The PDK used here is ASAP7 with modified .lib files: the timing, capacitance and power values were changed, while the .lef, .gds and wire RC files are unchanged. All results below are for the modified .lib, and differ from what the original PDK gives.

<file path="src/rtl/leds_lab2_pkg.sv">
// Shared widths and types for the lab 2 switch adder.
package leds_lab2_pkg;

    localparam int WIDTH = 4;

    typedef logic [WIDTH-1:0] operand_t;
    typedef logic [WIDTH:0]   sum_t;

endpackage : leds_lab2_pkg

</file>
<file path="src/rtl/leds_lab2_full_adder.sv">
// One-bit full adder cell used to build the ripple-carry chain.
module full_adder (
    input  logic a,
    input  logic b,
    input  logic cin,
    output logic s,
    output logic cout
);

    assign s    = a ^ b ^ cin;
    assign cout = (a & b) | (cin & (a ^ b));

endmodule : full_adder

</file>
<file path="src/rtl/leds_lab2.sv">
// Adds two switch operands onto the LED bank combinationally and keeps a
// registered copy of the sum with a one-cycle change strobe.
module leds_lab2 #(
    parameter int WIDTH = leds_lab2_pkg::WIDTH
) (
    input  logic [WIDTH-1:0] switch1,
    input  logic [WIDTH-1:0] switch2,
    output logic [WIDTH:0]   leds,
    input  logic             clk,
    input  logic             reset,
    output logic [WIDTH:0]   sum_q,
    output logic             sum_chg
);

    logic [WIDTH:0] carry_s;
    logic [WIDTH:0] sum_r;
    logic           chg_r;
    logic           differs_s;

    assign carry_s[0] = 1'b0;

    // Ripple chain: the final carry-out becomes the LED MSB, so nothing wraps.
    for (genvar i = 0; i < WIDTH; i++) begin : g_adder
        full_adder u_fa (
            .a    (switch1[i]),
            .b    (switch2[i]),
            .cin  (carry_s[i]),
            .s    (leds[i]),
            .cout (carry_s[i+1])
        );
    end

    assign leds[WIDTH] = carry_s[WIDTH];
    assign differs_s   = (leds != sum_r);

    // Capture the sum each cycle and flag when the captured value changes.
    always_ff @(posedge clk) begin
        if (!reset) begin
            sum_r <= '0;
            chg_r <= 1'b0;
        end else begin
            sum_r <= leds;
            chg_r <= differs_s;
        end
    end

    assign sum_q   = sum_r;
    assign sum_chg = chg_r;

endmodule : leds_lab2

</file>
<file path="config.mk">
export PLATFORM = asap7
export DESIGN_NAME = leds_lab2
export DESIGN_NICKNAME = d
export VERILOG_FILES = /design/src/rtl/leds_lab2_pkg.sv /design/src/rtl/leds_lab2_full_adder.sv /design/src/rtl/leds_lab2.sv
export SDC_FILE = /design/constraint.sdc
export NUM_CORES = 1
export LEC_CHECK = 0
export ABC_CLOCK_PERIOD_IN_PS = 1280
export BUFFER_PORTS_ARGS = -buffer_cell BUFx2_ASAP7_75t_R
export CAP_MARGIN = 10
export CORE_AREA = 1 1 5.1 5.3
export CORNER = TC
export DETAILED_ROUTE_END_ITERATION = 6
export DIE_AREA = 0 0 6.1 6.3
export PLACE_DENSITY_LB_ADDON = 0.08
export RECOVER_POWER = 50
export SLEW_MARGIN = 20
export SYNTH_ARGS = -nofsm -noshare
export SYNTH_HDL_FRONTEND = slang
export SYNTH_HIERARCHICAL = 1
export SYNTH_MINIMUM_KEEP_SIZE = 0
export SYNTH_SLANG_ARGS = --single-unit
export TC_NLDM_LIB_FILES = /design/modified/asap7sc7p5t_AO_RVT_TT_nldm_211120.lib /design/modified/asap7sc7p5t_INVBUF_RVT_TT_nldm_220122.lib /design/modified/asap7sc7p5t_OA_RVT_TT_nldm_211120.lib /design/modified/asap7sc7p5t_SIMPLE_RVT_TT_nldm_211120.lib /design/modified/asap7sc7p5t_SEQ_RVT_TT_nldm_220123.lib
export TNS_END_PERCENT = 100
</file>
<file path="constraint.sdc">
# times in ps, capacitances in fF
create_clock -name clk -period 1280 [get_ports clk]
set_clock_uncertainty 5 [all_clocks]
set_input_delay 256 -clock clk [delete_from_list [all_inputs] [get_ports clk]]
set_output_delay 256 -clock clk [all_outputs]
set_load 3 [all_outputs]
</file>
<file path="asap7_excerpts/config.mk">
# Excerpt of asap7/config.mk
# The design's config.mk overrides what is set with ?=.
export DONT_USE_CELLS          = *x1p*_ASAP7* *xp*_ASAP7*
export DONT_USE_CELLS          += SDF* ICG*
export IO_PLACER_H             ?= M4
export IO_PLACER_V             ?= M5
export PLACE_DENSITY ?= 0.60
export MIN_ROUTING_LAYER       ?= M2
export MIN_CLK_ROUTING_LAYER   ?= M4
export MAX_ROUTING_LAYER       ?= M7
</file>
<file path="asap7_excerpts/tech.lef">
# Excerpt of asap7/lef/asap7_tech_1x_201209.lef
LAYER M1
  TYPE ROUTING ;
  DIRECTION VERTICAL ;
  PITCH 0.036 ;
  WIDTH 0.018 ;
END M1
LAYER M2
  TYPE ROUTING ;
  DIRECTION HORIZONTAL ;
  WIDTH 0.018 ;
  PITCH 0.045 0.036 ;
END M2
LAYER M3
  TYPE ROUTING ;
  DIRECTION VERTICAL ;
  PITCH 0.036 ;
  WIDTH 0.018 ;
END M3
LAYER M4
  TYPE ROUTING ;
  DIRECTION HORIZONTAL ;
  PITCH 0.048 ;
  WIDTH 0.024 ;
END M4
LAYER M5
  TYPE ROUTING ;
  DIRECTION VERTICAL ;
  PITCH 0.048 ;
  WIDTH 0.024 ;
END M5
LAYER M6
  TYPE ROUTING ;
  DIRECTION HORIZONTAL ;
  PITCH 0.064 ;
  WIDTH 0.032 ;
END M6
LAYER M7
  TYPE ROUTING ;
  DIRECTION VERTICAL ;
  PITCH 0.064 ;
  WIDTH 0.032 ;
  TYPE ROUTING ;
  DIRECTION VERTICAL ;
END M7
# Excerpt of asap7/lef/asap7sc7p5t_28_R_1x_220121a.lef
SITE asap7sc7p5t
  CLASS CORE ;
  SIZE 0.054 BY 0.270 ;
END asap7sc7p5t
</file>
<file path="asap7_excerpts/setRC.tcl">
# Excerpt of asap7/setRC.tcl
# Resistance in kohm and capacitance in fF, per um of wire. Final timing uses extracted values instead.
set_layer_rc -layer M2 -resistance 4.62311E-02 -capacitance 1.84542E-01
set_layer_rc -layer M3 -resistance 3.63251E-02 -capacitance 1.53955E-01
set_layer_rc -layer M4 -resistance 2.03083E-02 -capacitance 1.89434E-01
set_layer_rc -layer M5 -resistance 1.93005E-02 -capacitance 1.71593E-01
set_layer_rc -layer M6 -resistance 1.18619E-02 -capacitance 1.76146E-01
set_layer_rc -layer M7 -resistance 1.25311E-02 -capacitance 1.47030E-01
set_wire_rc -signal -resistance 3.23151E-02 -capacitance 1.73323E-01
set_wire_rc -clock -resistance 5.13971E-02 -capacitance 1.44549E-01
</file>
<file path="asap7_excerpts/modified/cells.lib">
/* Modified .lib (not the original ASAP7 values) */
/* An excerpt, not the whole library; the values are the modified ones that the flow read. It holds,
   for a selection of cell families, the type with the most total area after synthesis of run 1.
   Some cells of the worst setup path after synthesis of run 1 are included. Some of that path's
   arcs have their delay table, with only the index points near the path's slews and loads. Where
   several tables fit an arc's edges, the slowest sets its delay; tables that set no delay on this
   path are left out. Further tables are examples, with their first few index points only. Units and
   nominal conditions, the same in each file, are given once. Everything else is left out. */
/* /design/modified/asap7sc7p5t_INVBUF_RVT_TT_nldm_220122.lib (modified) */
library (asap7sc7p5t_INVBUF_RVT_TT_nldm_211120) {
  delay_model : table_lookup;
  capacitive_load_unit (1,ff);
  leakage_power_unit : "1pW";
  time_unit : "1ps";
  voltage_unit : "1V";
  nom_voltage : 0.7;
  lu_table_template (delay_template_7x7_x1) {
    variable_1 : input_net_transition;
    variable_2 : total_output_net_capacitance;
  }
  cell (BUFx2_ASAP7_75t_R) {
    area : 0.0729;
    leakage_power () {
      value : 80.4913;
    }
    pin (Y) {
      direction : output;
      function : "A";
      timing () {
        related_pin : "A";
        timing_sense : positive_unate;
        timing_type : combinational;
        cell_rise (delay_template_7x7_x1) {
          index_1 ("5, 10, 20");
          index_2 ("1.44, 2.88, 5.76");
          values ( \
            "26.0514, 31.1519, 40.3431", \
            "28.7861, 33.7794, 43.139", \
            "33.7557, 38.7828, 47.9334" \
          );
        }
      }
    }
    pin (A) {
      direction : input;
      capacitance : 0.673192;
      rise_capacitance : 0.673192;
      fall_capacitance : 0.67313;
    }
  }
  cell (INVx2_ASAP7_75t_R) {
    area : 0.05832;
    leakage_power () {
      value : 120.735;
    }
    pin (Y) {
      direction : output;
      function : "!A";
      timing () {
        related_pin : "A";
        timing_sense : negative_unate;
        timing_type : combinational;
        cell_rise (delay_template_7x7_x1) {
          index_1 ("40, 80, 160");
          index_2 ("2.88, 5.76");
          values ( \
            "28.3177, 39.2138", \
            "38.4121, 53.7214", \
            "52.1494, 73.6908" \
          );
        }
        cell_fall (delay_template_7x7_x1) {
          index_1 ("40, 80");
          index_2 ("1.44, 2.88, 5.76");
          values ( \
            "17.7657, 24.3573, 34.1664", \
            "23.1796, 32.2976, 46.0231" \
          );
        }
      }
    }
    pin (A) {
      direction : input;
      capacitance : 1.34788;
      rise_capacitance : 1.34788;
      fall_capacitance : 1.34652;
    }
  }
}
/* /design/modified/asap7sc7p5t_SIMPLE_RVT_TT_nldm_211120.lib (modified) */
library (asap7sc7p5t_SIMPLE_RVT_TT_nldm_211120) {
  lu_table_template (delay_template_7x7_x1) {
    variable_1 : input_net_transition;
    variable_2 : total_output_net_capacitance;
  }
  power_lut_template (power_template_7x7_x1) {
    variable_1 : input_transition_time;
    variable_2 : total_output_net_capacitance;
  }
  cell (AND2x2_ASAP7_75t_R) {
    area : 0.08748;
    leakage_power () {
      value : 89.8716;
    }
    pin (Y) {
      direction : output;
      function : "(A * B)";
      timing () {
        related_pin : "A";
        timing_sense : positive_unate;
        timing_type : combinational;
        cell_rise (delay_template_7x7_x1) {
          index_1 ("5, 10, 20");
          index_2 ("1.44, 2.88");
          values ( \
            "23.9384, 28.3526", \
            "25.4305, 29.8314", \
            "28.2745, 32.6678" \
          );
        }
      }
    }
    pin (A) {
      direction : input;
      capacitance : 0.478493;
      rise_capacitance : 0.478493;
      fall_capacitance : 0.465402;
    }
    pin (B) {
      direction : input;
      capacitance : 0.521059;
      rise_capacitance : 0.520765;
      fall_capacitance : 0.521059;
    }
  }
  cell (FAx1_ASAP7_75t_R) {
    area : 0.20412;
    leakage_power () {
      value : 118.826;
    }
    pin (CON) {
      direction : output;
      function : "(!A * !B) + (!A * !CI) + (!B * !CI)";
      timing () {
        related_pin : "B";
        timing_sense : negative_unate;
        timing_type : combinational;
        when : "(!A * CI)";
        cell_rise (delay_template_7x7_x1) {
          index_1 ("5, 10");
          index_2 ("0.72, 1.44");
          values ( \
            "31.716, 40.5897", \
            "33.7094, 42.6325" \
          );
        }
      }
      timing () {
        related_pin : "CI";
        timing_sense : negative_unate;
        timing_type : combinational;
        when : "(!A * B)";
        cell_rise (delay_template_7x7_x1) {
          index_1 ("20, 40");
          index_2 ("0.72, 1.44");
          values ( \
            "35.3282, 44.3437", \
            "45.1085, 54.4434" \
          );
        }
      }
      internal_power () {
        related_pin : "CI";
        when : "(!A * B)";
        rise_power (power_template_7x7_x1) {
          index_1 ("5, 10, 20");
          index_2 ("0.72, 1.44");
          values ( \
            "0.374973, 0.376429", \
            "0.372321, 0.373602", \
            "0.364227, 0.368115" \
          );
        }
      }
    }
    pin (SN) {
      direction : output;
      function : "(A * B * !CI) + (A * !B * CI) + (!A * B * CI) + (!A * !B * !CI)";
      timing () {
        related_pin : "CON";
        timing_sense : negative_unate;
        timing_type : combinational_fall;
        when : "(A * B * !CI)";
        cell_fall (delay_template_7x7_x1) {
          index_1 ("40, 80");
          index_2 ("0.72, 1.44");
          values ( \
            "27.9785, 35.4571", \
            "36.4466, 46.7389" \
          );
        }
      }
    }
    pin (A) {
      direction : input;
      capacitance : 2.02793;
      rise_capacitance : 2.02385;
      fall_capacitance : 2.02793;
    }
    pin (B) {
      direction : input;
      capacitance : 2.21635;
      rise_capacitance : 2.2154;
      fall_capacitance : 2.21635;
    }
    pin (CI) {
      direction : input;
      capacitance : 1.65885;
      rise_capacitance : 1.65645;
      fall_capacitance : 1.65885;
    }
  }
  cell (OR5x1_ASAP7_75t_R) {
    area : 0.11664;
    leakage_power () {
      value : 71.4446;
    }
    pin (Y) {
      direction : output;
      function : "(A) + (B) + (C) + (D) + (E)";
      timing () {
        related_pin : "A";
        timing_sense : positive_unate;
        timing_type : combinational;
        cell_rise (delay_template_7x7_x1) {
          index_1 ("5, 10");
          index_2 ("0.72, 1.44, 2.88");
          values ( \
            "18.6917, 22.3491, 29.0663", \
            "20.6484, 24.2769, 30.9743" \
          );
        }
      }
    }
    pin (A) {
      direction : input;
      capacitance : 0.630326;
      rise_capacitance : 0.630326;
      fall_capacitance : 0.628662;
    }
    pin (B) {
      direction : input;
      capacitance : 0.572994;
      rise_capacitance : 0.55895;
      fall_capacitance : 0.572994;
    }
    pin (C) {
      direction : input;
      capacitance : 0.570967;
      rise_capacitance : 0.556521;
      fall_capacitance : 0.570967;
    }
    pin (D) {
      direction : input;
      capacitance : 0.571736;
      rise_capacitance : 0.55759;
      fall_capacitance : 0.571736;
    }
    pin (E) {
      direction : input;
      capacitance : 0.617252;
      rise_capacitance : 0.602081;
      fall_capacitance : 0.617252;
    }
  }
  cell (TIELOx1_ASAP7_75t_R) {
    area : 0.04374;
    leakage_power () {
      value : 1.73837;
    }
    pin (L) {
      direction : output;
      function : "0";
    }
  }
  cell (XNOR2x1_ASAP7_75t_R) {
    area : 0.17496;
    leakage_power () {
      value : 151.026;
    }
    pin (Y) {
      direction : output;
      function : "(A * B) + (!A * !B)";
      timing () {
        related_pin : "A";
        timing_sense : positive_unate;
        timing_type : combinational;
        when : "B";
        cell_rise (delay_template_7x7_x1) {
          index_1 ("5, 10, 20");
          index_2 ("0.72, 1.44");
          values ( \
            "30.4965, 33.9344", \
            "32.7677, 36.0544", \
            "37.7205, 40.9907" \
          );
        }
      }
      internal_power () {
        related_pin : "B";
        when : "!A";
        rise_power (power_template_7x7_x1) {
          index_1 ("5, 10, 20");
          index_2 ("0.72, 1.44");
          values ( \
            "0.311527, 0.313362", \
            "0.308942, 0.310508", \
            "0.306095, 0.307387" \
          );
        }
      }
    }
    pin (A) {
      direction : input;
      capacitance : 1.67152;
      rise_capacitance : 1.635;
      fall_capacitance : 1.67152;
    }
    pin (B) {
      direction : input;
      capacitance : 1.66799;
      rise_capacitance : 1.65598;
      fall_capacitance : 1.66799;
    }
  }
}
/* /design/modified/asap7sc7p5t_SEQ_RVT_TT_nldm_220123.lib (modified) */
library (asap7sc7p5t_SEQ_RVT_TT_nldm_220123) {
  lu_table_template (delay_template_7x7) {
    variable_1 : input_net_transition;
    variable_2 : total_output_net_capacitance;
  }
  power_lut_template (passive_power_template_7x1) {
    variable_1 : input_transition_time;
  }
  cell (DFFHQNx1_ASAP7_75t_R) {
    area : 0.2916;
    leakage_power () {
      value : 204.466;
    }
    pin (QN) {
      direction : output;
      function : "IQN";
      timing () {
        related_pin : "CLK";
        timing_sense : non_unate;
        timing_type : rising_edge;
        cell_rise (delay_template_7x7) {
          index_1 ("5, 10, 20");
          index_2 ("0.72, 1.44, 2.88");
          values ( \
            "50.1676, 55.3816, 63.8735", \
            "52.0141, 57.234, 65.7277", \
            "55.5005, 60.7219, 69.2147" \
          );
        }
      }
    }
    pin (CLK) {
      direction : input;
      capacitance : 0.52221;
      rise_capacitance : 0.521914;
      fall_capacitance : 0.52221;
      internal_power () {
        when : "(!D * !QN)";
        fall_power (passive_power_template_7x1) {
          index_1 ("5, 10");
          values ( \
            "0.855017, 0.849903" \
          );
        }
      }
    }
    pin (D) {
      direction : input;
      capacitance : 0.614704;
      rise_capacitance : 0.614704;
      fall_capacitance : 0.611277;
    }
    ff (IQN,IQNN) {
      clocked_on : "CLK";
      next_state : "!D";
    }
  }
}
</file>
# results with the modified .lib
## Cells and area after synthesis of run 1, for the excerpt's cell types

Instances and area:

| library cell | count | area (sq um) |
|---|---|---|
| DFFHQNx1 | 6 | 1.750 |
| XNOR2x1 | 5 | 0.875 |
| FAx1 | 4 | 0.816 |
| INVx2 | 8 | 0.467 |
| AND2x2 | 5 | 0.437 |
| OR5x1 | 1 | 0.117 |
| BUFx2 | 1 | 0.073 |
| TIELOx1 | 1 | 0.044 |
| other types (2) | 7 | 0.408 |
| total | 38 | 4.986 |

## Slew, load and delay along the worst setup path after synthesis of run 1

No wires, ideal clock.

| start of the path | value |
|---|---|
| path kind | input port to output port |
| arrival at the input port | 256.0 ps |

Arc by arc:

| library cell | timing arc | edge in and out | input slew (ps) | load (fF) | arc delay (ps) |
|---|---|---|---|---|---|
| FAx1 | B -> CON | fall -> rise | 0.0 | 1.35 | 37.4 |
| INVx2 | A -> Y | rise -> fall | 67.0 | 1.66 | 22.7 |
| FAx1 | CI -> CON | fall -> rise | 26.3 | 1.35 | 46.3 |
| INVx2 | A -> Y | rise -> fall | 70.0 | 1.66 | 23.1 |
| FAx1 | CI -> CON | fall -> rise | 26.9 | 1.35 | 46.7 |
| INVx2 | A -> Y | rise -> fall | 70.2 | 1.66 | 23.1 |
| FAx1 | CI -> CON | fall -> rise | 27.0 | 1.35 | 46.7 |
| FAx1 | CON -> SN | rise -> fall | 70.2 | 1.35 | 42.7 |
| INVx2 | A -> Y | fall -> rise | 57.4 | 5.13 | 42.7 |

| at the end point | value |
|---|---|
| arrival | 587.6 ps |
| required time | 1019.0 ps |
| slack | 431.4 ps |

# results with the modified .lib
==> metrics.txt, run 1 <==
# TYPE chip_impl_metric gauge
chip_impl_metric{name="num_io_pins",unit=""} 21
chip_impl_metric{name="avgViaCountPerCell",unit=""} 3.589
chip_impl_metric{name="max-clock-path-buffers",unit=""} 2
chip_impl_metric{name="cts_sinks",unit=""} 6
chip_impl_metric{name="worst_ep_arrival_time",unit="ps"} 680
chip_impl_info{name="timing_worst_setup_path_type",value="in -> out"} 1
chip_impl_info{name="cts_tree",value="done"} 1
chip_impl_metric{name="syn-mean-instance-area",unit="um^2"} 0.1312
chip_impl_metric{name="multiInputGateArea",unit="um^2"} 2.391
chip_impl_metric{name="die_height",unit="um"} 6.300
chip_impl_metric{name="syn_inst",unit=""} 38
chip_impl_metric{name="mapped_cell_area",unit="um^2"} 4.986
chip_impl_info{name="min-delay-start",value="sum_q[0]"} 1
chip_impl_metric{name="report.final.hold_viol_count",unit=""} 0
chip_impl_info{name="timing.critical_path.to_type",value="output port"} 1
chip_impl_info{name="crit_path_start_kind",value="input pin"} 1
chip_impl_metric{name="path_max_fanout",unit=""} 3
chip_impl_metric{name="floorplan.core_area",unit="um^2"} 16.40
chip_impl_metric{name="routed_wire_length_per_instance",unit="um"} 0.8556
chip_impl_metric{name="worst-endpoint-required",unit="ps"} 1019
chip_impl_metric{name="cts_resized",unit=""} 0
chip_impl_metric{name="grt_max_degree",unit=""} 7
chip_impl_info{name="critical_path.startpoint",value="switch2[0]"} 1
chip_impl_metric{name="post-route-drc-count",unit=""} 0
chip_impl_metric{name="place.detailed.hpwl",unit="um"} 76.50
chip_impl_metric{name="gp_congestion",unit=""} 0.5065
chip_impl_info{name="worstPathCellList",value="BUFx2, FAx1, INVx2, FAx1, INVx2, FAx1, INVx2, FAx1, INVx2, BUFx2"} 1
chip_impl_metric{name="fp-row-count",unit=""} 15
chip_impl_metric{name="dieWidth",unit="um"} 6.100
chip_impl_metric{name="post_cts.repair.setup_buffers",unit=""} 0
chip_impl_info{name="critPathSlowestCell",value="FAx1_ASAP7_75t_R"} 1
chip_impl_metric{name="netlist.area_leader.share",unit="%"} 35.09
chip_impl_metric{name="clock_latency",unit="ps"} 59
chip_impl_metric{name="layout-area-overhead-vs-synth",unit="%"} 49.72
chip_impl_metric{name="dieArea",unit="um^2"} 38.43
chip_impl_metric{name="drt.antenna.violating_nets",unit=""} 0
chip_impl_metric{name="combined_flip_flop_and_latch_cell_area",unit="um^2"} 1.750
chip_impl_metric{name="post-route-period-util",unit="%"} 73.55
chip_impl_metric{name="n_fill_cell",unit=""} 112
chip_impl_metric{name="worstPathBufferInverterCount",unit=""} 6
chip_impl_metric{name="fraction_of_layout_instances_using_a_drive_strength_above_1",unit="%"} 61.67
chip_impl_info{name="worst_hold_path_type",value="reg -> reg"} 1
chip_impl_metric{name="cell_variety_after_synth",unit=""} 10
chip_impl_metric{name="worst_slew_margin_rel",unit="%"} 74.13
chip_impl_metric{name="numCtsBuffers",unit=""} 3
chip_impl_metric{name="sequential_element_share_of_the_synthesized_area",unit="%"} 35.09
chip_impl_metric{name="cts_hold_repair.buffers",unit=""} 0
chip_impl_metric{name="leak",unit="nW"} 3.812
chip_impl_metric{name="grt_util_all_layers",unit="%"} 3.198
chip_impl_metric{name="finish.net_count",unit=""} 76
chip_impl_metric{name="maxCapViolations",unit=""} 0
chip_impl_metric{name="postSynthNetCount",unit=""} 52
chip_impl_metric{name="ys_seq_elements",unit=""} 6
chip_impl_metric{name="place.port_buffers",unit=""} 20
chip_impl_info{name="synth_top_cell_by_area",value="DFFHQNx1_ASAP7_75t_R"} 1
chip_impl_info{name="outcome",value="completed"} 1
chip_impl_metric{name="cts.clk_slew.worst_paths",unit="ps"} 19
chip_impl_metric{name="yosysWarningCount",unit=""} 36
chip_impl_metric{name="final-setup-viol-count",unit=""} 0
chip_impl_info{name="cpLargestDelayFamily",value="adder cells"} 1
chip_impl_metric{name="firstDrtPassIters",unit=""} 1
chip_impl_metric{name="drt_iter0_markers",unit=""} 0
chip_impl_info{name="worstReg2RegStart",value="sum_q[3]"} 1
chip_impl_metric{name="p_total",unit="mW"} 0.02504
chip_impl_metric{name="report.final.slew_viol_count",unit=""} 0
chip_impl_info{name="clockRootBuffer",value="BUFx2_ASAP7_75t_R"} 1
chip_impl_metric{name="tns",unit="ps"} 0
chip_impl_metric{name="fmax",unit="MHz"} 1062
chip_impl_metric{name="grt_remaining_overflow",unit=""} 0
chip_impl_metric{name="ir_drop",unit="uV"} 687.7
chip_impl_metric{name="instances_no_fill",unit=""} 90
chip_impl_metric{name="grt_first_pass_wirelength",unit="um"} 142
chip_impl_info{name="rsz0062_at_grt",value="false"} 1
chip_impl_metric{name="total_length_of_routed_wires",unit="um"} 77
chip_impl_info{name="synth_top_cells_by_area",value="DFFHQNx1_ASAP7_75t_R (35%), XNOR2x1_ASAP7_75t_R (18%), FAx1_ASAP7_75t_R (16%)"} 1
chip_impl_metric{name="route.vias.total",unit=""} 323
chip_impl_metric{name="power_per_cell_area",unit="nW/um^2"} 3355
chip_impl_metric{name="start_util",unit="%"} 30.40
chip_impl_metric{name="dpl.cell_count",unit=""} 87
chip_impl_metric{name="count_of_h_tree_levels_built_during_cts",unit=""} 1
chip_impl_metric{name="number_of_global_route_vias_before_repair",unit=""} 370
chip_impl_metric{name="antenna_fix_cells",unit=""} 0
chip_impl_metric{name="fin_util",unit="%"} 45.51
chip_impl_metric{name="finalWorstPathRequiredPeriod",unit="ps"} 941.4
chip_impl_metric{name="cp_slowest_stage_delay",unit="ps"} 92
chip_impl_metric{name="worst_slew_pin_slew",unit="ps"} 82.78
## final timing paths
| path | cells after the start | slack, ps | endpoint |
|---|---|---|---|
| setup / recovery | 10 | 339 | leds[3] |
| hold / removal | 3 | 126 | sum_chg |
| setup reg to reg | 3 | 1078 | sum_chg |
| hold reg to reg | 3 | 126 | sum_chg |
## final cells by class
class	instances	share of cell area [%]
Multi-Input combinational cell	16	32.03
Sequential cell	6	23.44
Timing Repair Buffer	20	19.53
Tap cell	30	11.72
Inverter	14	9.766
Clock buffer	3	2.930
Tie cell	1	0.5859
## through the flow
step | instance area [um^2] | hold slack [ps] | setup slack (ps)
2_1_floorplan | 4.986 | 119.6 | 431.4
3_3_place_gp | 7.246 | 122.8 | 337.3
3_5_place_dp | 7.246 | 123.2 | 334.1
4_1_cts | 7.465 | 126.5 | 333.9
5_1_grt | 7.465 | 128.5 | 315.1
6_report | 7.465 | 125.6 | 338.6
## per-layer routing
metal	global-route usage [%]	wire [um]	vias to the layer above	share of wire, %
M1	-	-	130	-
M2	4.644	21	155	27
M3	5.045	32	25	42
M4	3.784	14	13	18
M5	2.829	9	0	12
M6	0	0	0	0
M7	0	0	-	0
## tightest hold or removal path, cell delays in order, from the launching register on
cell                  delay [ps]
DFFHQNx1_ASAP7_75t_R          62
XNOR2x1_ASAP7_75t_R           18
OR5x1_ASAP7_75t_R             43
AND2x4_ASAP7_75t_R            24
## logic make-up (layout without fill, tap and decap cells)
logic type,count (synthesis),after routing,share of synthesized area (%)
buffers and inverters,15,37,16.08
other,1,1,0.8772
and+or+nand+nor,7,7,14.04
xor gates and xnor gates,5,5,17.54
DFF,6,6,35.09
adders and majority gates,4,4,16.37
## sequential cells by signal, summed over array words and instances, names as in the netlist
name,cells
sum_q,5
sum_chg,1
## synth_stat cells, drive strengths merged
master and number:
FA 4, OR5 1, BUF 1, XNOR2 5
TIELO 1, INV 14, DFFHQN 6, AND2 6
## report_power, final
| part | total, mW | internal (mW) | switching (mW) |
|---|---|---|---|
| Clock | 0.00541 | 0.00329 | 0.00212 |
| Combinational | 0.00969 | 0.00508 | 0.00460 |
| Sequential | 0.00994 | 0.00942 | 0.000521 |
## layout by cell type, fill, tap and decap left out
cell                  instances
OR5x1_ASAP7_75t_R             1
DFFHQNx1_ASAP7_75t_R          6
BUFx2_ASAP7_75t_R            23
AND2x4_ASAP7_75t_R            1
INVx2_ASAP7_75t_R             8
INVx1_ASAP7_75t_R             6
TIELOx1_ASAP7_75t_R           1
XNOR2x1_ASAP7_75t_R           5
AND2x2_ASAP7_75t_R            5
FAx1_ASAP7_75t_R              4
No activity file was read; power rests on OpenSTA's default activity.
==> run 2: changes to the inputs <==
ABC_CLOCK_PERIOD_IN_PS = 920   (was 1280)
clock period = 920 ps   (was 1280 ps; I/O delays follow)
# results with the modified .lib
==> run 2 against run 1 <==
Sequential power increased by 39%. Flip-flop and latch count unchanged. Design area unchanged. Global-route usage about the same. Die area unchanged.
==> metrics.txt, run 2 (same netlist as run 1, synthesis figures left out) <==
# TYPE chip_impl_metric gauge
chip_impl_metric{name="dpl.cell_count",unit=""} 87
chip_impl_metric{name="floorplan.core_area",unit="um^2"} 16.40
chip_impl_info{name="mostFrequentLayoutCell",value="BUFx2_ASAP7_75t_R"} 1
chip_impl_metric{name="tns",unit="ps"} 0
chip_impl_metric{name="fp-row-count",unit=""} 15
chip_impl_metric{name="cts.clk_slew.worst_paths",unit="ps"} 19
chip_impl_info{name="rsz0062_at_grt",value="false"} 1
chip_impl_info{name="timing_worst_setup_path_type",value="in -> out"} 1
chip_impl_info{name="critical_path.startpoint",value="switch2[0]"} 1
chip_impl_metric{name="antenna_fix_cells",unit=""} 0
chip_impl_info{name="cts_tree",value="done"} 1
chip_impl_metric{name="worst_slew_margin_rel",unit="%"} 74.50
chip_impl_info{name="crit_path_start_kind",value="input pin"} 1
chip_impl_metric{name="cts_hold_repair.buffers",unit=""} 0
chip_impl_metric{name="num_io_pins",unit=""} 21
chip_impl_metric{name="worst_slew_pin_slew",unit="ps"} 81.59
chip_impl_metric{name="post_cts.repair.setup_buffers",unit=""} 0
chip_impl_info{name="rr_endpoint",value="sum_chg"} 1
chip_impl_metric{name="place.port_buffers",unit=""} 20
chip_impl_metric{name="drt_iter0_markers",unit=""} 5
chip_impl_metric{name="maxCapViolations",unit=""} 0
chip_impl_metric{name="worst_ep_arrival_time",unit="ps"} 600
chip_impl_metric{name="dieWidth",unit="um"} 6.100
chip_impl_metric{name="finish.net_count",unit=""} 76
chip_impl_metric{name="post-route-drc-count",unit=""} 0
chip_impl_metric{name="worst_r2r_path_depth",unit=""} 3
chip_impl_metric{name="finalWorstPathRequiredPeriod",unit="ps"} 789.1
chip_impl_metric{name="firstDrtPassIters",unit=""} 2
chip_impl_metric{name="routed_wire_length_per_instance",unit="um"} 0.8000
chip_impl_metric{name="count_of_h_tree_levels_built_during_cts",unit=""} 1
chip_impl_metric{name="worst-endpoint-required",unit="ps"} 731
chip_impl_metric{name="place.detailed.hpwl",unit="um"} 73.90
chip_impl_metric{name="instances_no_fill",unit=""} 90
chip_impl_metric{name="numCtsBuffers",unit=""} 3
chip_impl_metric{name="power_per_cell_area",unit="nW/um^2"} 4652
chip_impl_metric{name="number_of_global_route_vias_before_repair",unit=""} 390
chip_impl_metric{name="clock_latency",unit="ps"} 59
chip_impl_metric{name="report.final.slew_viol_count",unit=""} 0
chip_impl_metric{name="final-setup-viol-count",unit=""} 0
chip_impl_info{name="outcome",value="completed"} 1
chip_impl_metric{name="gp_congestion",unit=""} 0.5115
chip_impl_metric{name="grt_max_degree",unit=""} 7
chip_impl_metric{name="die_height",unit="um"} 6.300
chip_impl_metric{name="leak",unit="nW"} 3.812
chip_impl_metric{name="report.final.hold_viol_count",unit=""} 0
chip_impl_metric{name="cts_sinks",unit=""} 6
chip_impl_metric{name="fmax",unit="MHz"} 1267
chip_impl_metric{name="drt.antenna.violating_nets",unit=""} 0
chip_impl_info{name="worstReg2RegStart",value="sum_q[3]"} 1
chip_impl_metric{name="r2r_slack",unit="ps"} 718
chip_impl_metric{name="avgViaCountPerCell",unit=""} 3.478
chip_impl_metric{name="grt_first_pass_wirelength",unit="um"} 139
chip_impl_metric{name="route.vias.total",unit=""} 313
chip_impl_info{name="crit_end",value="leds[3]"} 1
chip_impl_metric{name="total_length_of_routed_wires",unit="um"} 72
chip_impl_metric{name="max-clock-path-buffers",unit=""} 2
chip_impl_metric{name="p_total",unit="mW"} 0.03472
chip_impl_info{name="timing.critical_path.to_type",value="output port"} 1
chip_impl_metric{name="fraction_of_layout_instances_using_a_drive_strength_above_1",unit="%"} 61.67
chip_impl_metric{name="grt_remaining_overflow",unit=""} 0
chip_impl_metric{name="largest_reg_flops",unit=""} 5
chip_impl_metric{name="post-route-worst-setup-slack",unit="ps"} 130.9
chip_impl_metric{name="start_util",unit="%"} 30.40
chip_impl_metric{name="layout-area-overhead-vs-synth",unit="%"} 49.72
chip_impl_metric{name="post-route-period-util",unit="%"} 85.78
chip_impl_metric{name="grt_util_all_layers",unit="%"} 3.161
chip_impl_metric{name="ir_drop",unit="uV"} 1014
chip_impl_metric{name="dieArea",unit="um^2"} 38.43
chip_impl_info{name="clockRootBuffer",value="BUFx2_ASAP7_75t_R"} 1
chip_impl_info{name="layout_common_cells",value="BUFx2_ASAP7_75t_R (23), INVx2_ASAP7_75t_R (8), INVx1_ASAP7_75t_R (6), DFFHQNx1_ASAP7_75t_R (6)"} 1
chip_impl_metric{name="path_max_fanout",unit=""} 3
chip_impl_metric{name="cts_resized",unit=""} 0
chip_impl_metric{name="n_fill_cell",unit=""} 97
chip_impl_info{name="worst_hold_path_type",value="reg -> reg"} 1
chip_impl_metric{name="pre_cts_slack",unit="ps"} 124.1
run 2: cell counts in the layout (fill, tap and decap cells not counted):
No cell type changed its count.
run 2: area by class of cell:
cell class | instances | area [um^2] | area share [%]
Tie cell | 1 | 0.04374 | 0.5859
Clock buffer | 3 | 0.2187 | 2.930
Sequential cell | 6 | 1.750 | 23.44
Inverter | 14 | 0.7290 | 9.766
Multi-Input combinational cell | 16 | 2.391 | 32.03
Timing Repair Buffer | 20 | 1.458 | 19.53
Tap cell | 30 | 0.8748 | 11.72
run 2: where the power goes:
part	switching [mW]	leakage (nW)	internal, mW
logic	0.00635	2.47	0.00707
clock network	0.00289	0.121	0.00458
registers	0.000720	1.22	0.0131
run 2: layer usage:
metal | track usage, % | routed length [um]
M6 | 0 | 0
M7 | 0 | 0
M3 | 4.719 | 30
M2 | 4.964 | 20
M4 | 3.326 | 13
M5 | 3.156 | 7
run 2: worst max-delay path, cell delays in order:
cell	delay [ps]
BUFx2_ASAP7_75t_R	28
FAx1_ASAP7_75t_R	47
INVx2_ASAP7_75t_R	23
FAx1_ASAP7_75t_R	47
INVx2_ASAP7_75t_R	23
FAx1_ASAP7_75t_R	47
INVx2_ASAP7_75t_R	24
FAx1_ASAP7_75t_R	91
INVx2_ASAP7_75t_R	36
BUFx2_ASAP7_75t_R	49
run 2: per-stage QoR:
step	cell area (um^2)	util [%]	hold WS, ps
4_1_cts	7.465	45.51	127.2
3_3_place_gp	7.246	44.18	123.0
3_5_place_dp	7.246	44.18	124.7
5_1_grt	7.465	45.51	131.4
2_1_floorplan	4.986	-	119.6
6_report	7.465	45.51	125.4
run 2: worst min-delay path by stage:
stage | startpoint | to | slack (ps) | cells past startpoint
floorplan | sum_q[0] | sum_chg | 120 | 3
global placement | sum_q[0] | sum_chg | 123 | 3
detailed placement | sum_q[4] | sum_chg | 125 | 3
CTS | sum_q[4] | sum_chg | 127 | 3
global route | sum_q[0] | sum_chg | 131 | 3
finish | sum_q[4] | sum_chg | 125 | 3
==> run 3: changes to the inputs <==
ABC_CLOCK_PERIOD_IN_PS = 640   (was 920)
clock period = 640 ps   (was 920 ps; I/O delays follow)
# results with the modified .lib
==> run 3 against run 2 <==
The flow now finishes with violations (setup timing). Register-to-register slack worse by 280 ps. Wire length up 6.9%. Via count up 7.3%. Count of clock-buffer cells in the layout unchanged. Combinational power up 74%. Hold slack worse by 18 ps. Design area up 9.2%. Global-route usage up 0.055 points. Clock power up 47%. Setup slack worse by 140 ps. Core utilization up 4.2 points. Final cell count up 4.4%. Critical endpoint unchanged. Largest cell class unchanged. Highest routed layer unchanged.
==> metrics.txt, run 3 (same netlist as run 1, synthesis figures left out) <==
# TYPE chip_impl_metric gauge
chip_impl_metric{name="antenna_fix_cells",unit=""} 0
chip_impl_metric{name="dieWidth",unit="um"} 6.100
chip_impl_metric{name="drt_iter0_markers",unit=""} 4
chip_impl_metric{name="cts_sinks",unit=""} 6
chip_impl_metric{name="largest_reg_flops",unit=""} 5
chip_impl_metric{name="fraction_of_layout_instances_using_a_drive_strength_above_1",unit="%"} 64.06
chip_impl_metric{name="total_length_of_routed_wires",unit="um"} 77
chip_impl_info{name="worstPathCellList",value="BUFx12f, FAx1, INVx2, FAx1, INVx2, FAx1, INVx2, FAx1, INVx2, BUFx6f"} 1
chip_impl_metric{name="pre_cts_slack",unit="ps"} -31.79
chip_impl_metric{name="cp_slowest_stage_delay",unit="ps"} 92
chip_impl_metric{name="path_max_fanout",unit=""} 2
chip_impl_metric{name="clkPwrFrac",unit="%"} 20.2
chip_impl_info{name="crit_path_start_kind",value="input pin"} 1
chip_impl_metric{name="finalWorstPathRequiredPeriod",unit="ps"} 649.4
chip_impl_metric{name="grt_util_all_layers",unit="%"} 3.216
chip_impl_metric{name="worst_ep_arrival_time",unit="ps"} 516
chip_impl_metric{name="post-route-drc-count",unit=""} 0
chip_impl_metric{name="post-route-cell-area",unit="um^2"} 8.150
chip_impl_metric{name="p_total",unit="mW"} 0.05416
chip_impl_metric{name="cts.clk_slew.worst_paths",unit="ps"} 21
chip_impl_metric{name="fp-row-count",unit=""} 15
chip_impl_metric{name="ir_drop",unit="uV"} 1077
chip_impl_metric{name="place.detailed.hpwl",unit="um"} 75.60
chip_impl_metric{name="grt_remaining_overflow",unit=""} 0
chip_impl_info{name="failed_checks",value="setup timing"} 1
chip_impl_metric{name="power_per_cell_area",unit="nW/um^2"} 6646
chip_impl_metric{name="floorplan.core_area",unit="um^2"} 16.40
chip_impl_metric{name="layout-area-overhead-vs-synth",unit="%"} 63.46
chip_impl_metric{name="tns",unit="ps"} -9.418
chip_impl_metric{name="finish.net_count",unit=""} 80
chip_impl_metric{name="avgViaCountPerCell",unit=""} 3.574
chip_impl_metric{name="num_io_pins",unit=""} 21
chip_impl_metric{name="leak",unit="nW"} 4.415
chip_impl_metric{name="place.port_buffers",unit=""} 20
chip_impl_metric{name="p_comb_share",unit="%"} 43.1
chip_impl_info{name="cts_tree",value="done"} 1
chip_impl_metric{name="drt.antenna.violating_nets",unit=""} 0
chip_impl_metric{name="firstDrtPassIters",unit=""} 2
chip_impl_metric{name="grt_first_pass_wirelength",unit="um"} 143
chip_impl_metric{name="clock_latency",unit="ps"} 59
chip_impl_metric{name="power_frac_seq",unit="%"} 36.7
chip_impl_info{name="outcome",value="finished, violations left"} 1
chip_impl_metric{name="dieArea",unit="um^2"} 38.43
chip_impl_metric{name="max-clock-path-buffers",unit=""} 2
chip_impl_info{name="layout_common_cells",value="BUFx2_ASAP7_75t_R (20), INVx2_ASAP7_75t_R (8), INVx1_ASAP7_75t_R (6), DFFHQNx1_ASAP7_75t_R (6)"} 1
chip_impl_metric{name="net-switching-power",unit="mW"} 0.01509
chip_impl_info{name="timing.critical_path.to_type",value="output port"} 1
chip_impl_info{name="clockRootBuffer",value="BUFx2_ASAP7_75t_R"} 1
chip_impl_info{name="critPathSlowestCell",value="FAx1_ASAP7_75t_R"} 1
chip_impl_info{name="timing_worst_setup_path_type",value="in -> out"} 1
chip_impl_metric{name="cts_hold_repair.buffers",unit=""} 0
chip_impl_metric{name="gp_congestion",unit=""} 0.5044
chip_impl_metric{name="post-route-period-util",unit="%"} 101.5
chip_impl_metric{name="worst-endpoint-required",unit="ps"} 507
chip_impl_metric{name="fmax",unit="MHz"} 1540
chip_impl_metric{name="placed_area",unit="um^2"} 7.509
chip_impl_metric{name="route.vias.total",unit=""} 336
chip_impl_metric{name="worst_slew_margin_rel",unit="%"} 74.60
chip_impl_metric{name="post-route-worst-setup-slack",unit="ps"} -9.418
chip_impl_info{name="mostFrequentLayoutCell",value="BUFx2_ASAP7_75t_R"} 1
chip_impl_metric{name="die_height",unit="um"} 6.300
chip_impl_metric{name="routed_wire_length_per_instance",unit="um"} 0.8191
chip_impl_metric{name="maxCapViolations",unit=""} 0
chip_impl_info{name="rsz0062_at_grt",value="true"} 1
chip_impl_metric{name="fin_util",unit="%"} 49.69
chip_impl_metric{name="worst_slew_pin_slew",unit="ps"} 81.27
chip_impl_info{name="worst_hold_path_type",value="in -> reg"} 1
chip_impl_metric{name="swShare",unit="%"} 27.86
chip_impl_metric{name="final-setup-viol-count",unit=""} 1
chip_impl_metric{name="report.final.hold_viol_count",unit=""} 0
chip_impl_metric{name="numCtsBuffers",unit=""} 3
chip_impl_metric{name="start_util",unit="%"} 30.40
chip_impl_metric{name="number_of_global_route_vias_before_repair",unit=""} 406
chip_impl_metric{name="count_of_h_tree_levels_built_during_cts",unit=""} 1
chip_impl_metric{name="power_report.internal_total",unit="mW"} 0.03907
chip_impl_metric{name="grt_max_degree",unit=""} 7
chip_impl_metric{name="report.final.slew_viol_count",unit=""} 0
## run 3: final cells by class
type,instances,area [um^2]
multi-input combinational,16,2.391
sequential,6,1.750
tie,1,0.04374
tap,30,0.8748
timing repair buffer,24,2.143
clock buffer,3,0.2187
inverter,14,0.7290
fill,108,8.252
## run 3: per-stage QoR
| stage | hold slack [ps] | cells |
|---|---|---|
| 2_1_floorplan | 119.6 | 38 |
| 3_3_place_gp | 122.3 | 90 |
| 3_5_place_dp | 123.7 | 90 |
| 4_1_cts | 107.8 | 94 |
| 5_1_grt | 107.2 | 94 |
| 6_report | 107.5 | 94 |
## run 3: worst max-delay path, delay by kind of cell
family                     cells  cell delay [ps]
adders and majority gates      4              227
buffers and inverters          6              160
## run 3: worst paths after layout
check             start  endpoint  slack (ps)  depth (start not counted)
min               reset  sum_q[2]         107                          2
min reg2reg    sum_q[0]   sum_chg         126                          3
max reg2reg    sum_q[3]   sum_chg         438                          3
max          switch1[0]   leds[3]          -9                         10
## run 3: layer usage
metal	up-vias	routed length (um)	GRT usage, %	part of all wire (%)
M4	14	15	3.555	19
M6	0	0	0	0
M3	28	33	5.452	43
M7	-	0	0	0
M2	156	18	3.913	23
M5	0	9	3.373	12
M1	138	-	-	-
## run 3: timing repair
action	CTS	global route
gates resized for setup	9	0
setup buffers	1	0
setup endpoints to repair	1	1
pin swaps	4	3
## run 3: power by group through the flow
stage / logic (mW) / clock network, mW / registers (mW)
floorplan: 0.0134 / 0 / 0.0204
global placement: 0.0214 / 0 / 0.0205
detailed placement: 0.0214 / 0 / 0.0205
CTS: 0.0237 / 0.0111 / 0.0199
global route: 0.0243 / 0.0117 / 0.0200
finish: 0.0233 / 0.0110 / 0.0199
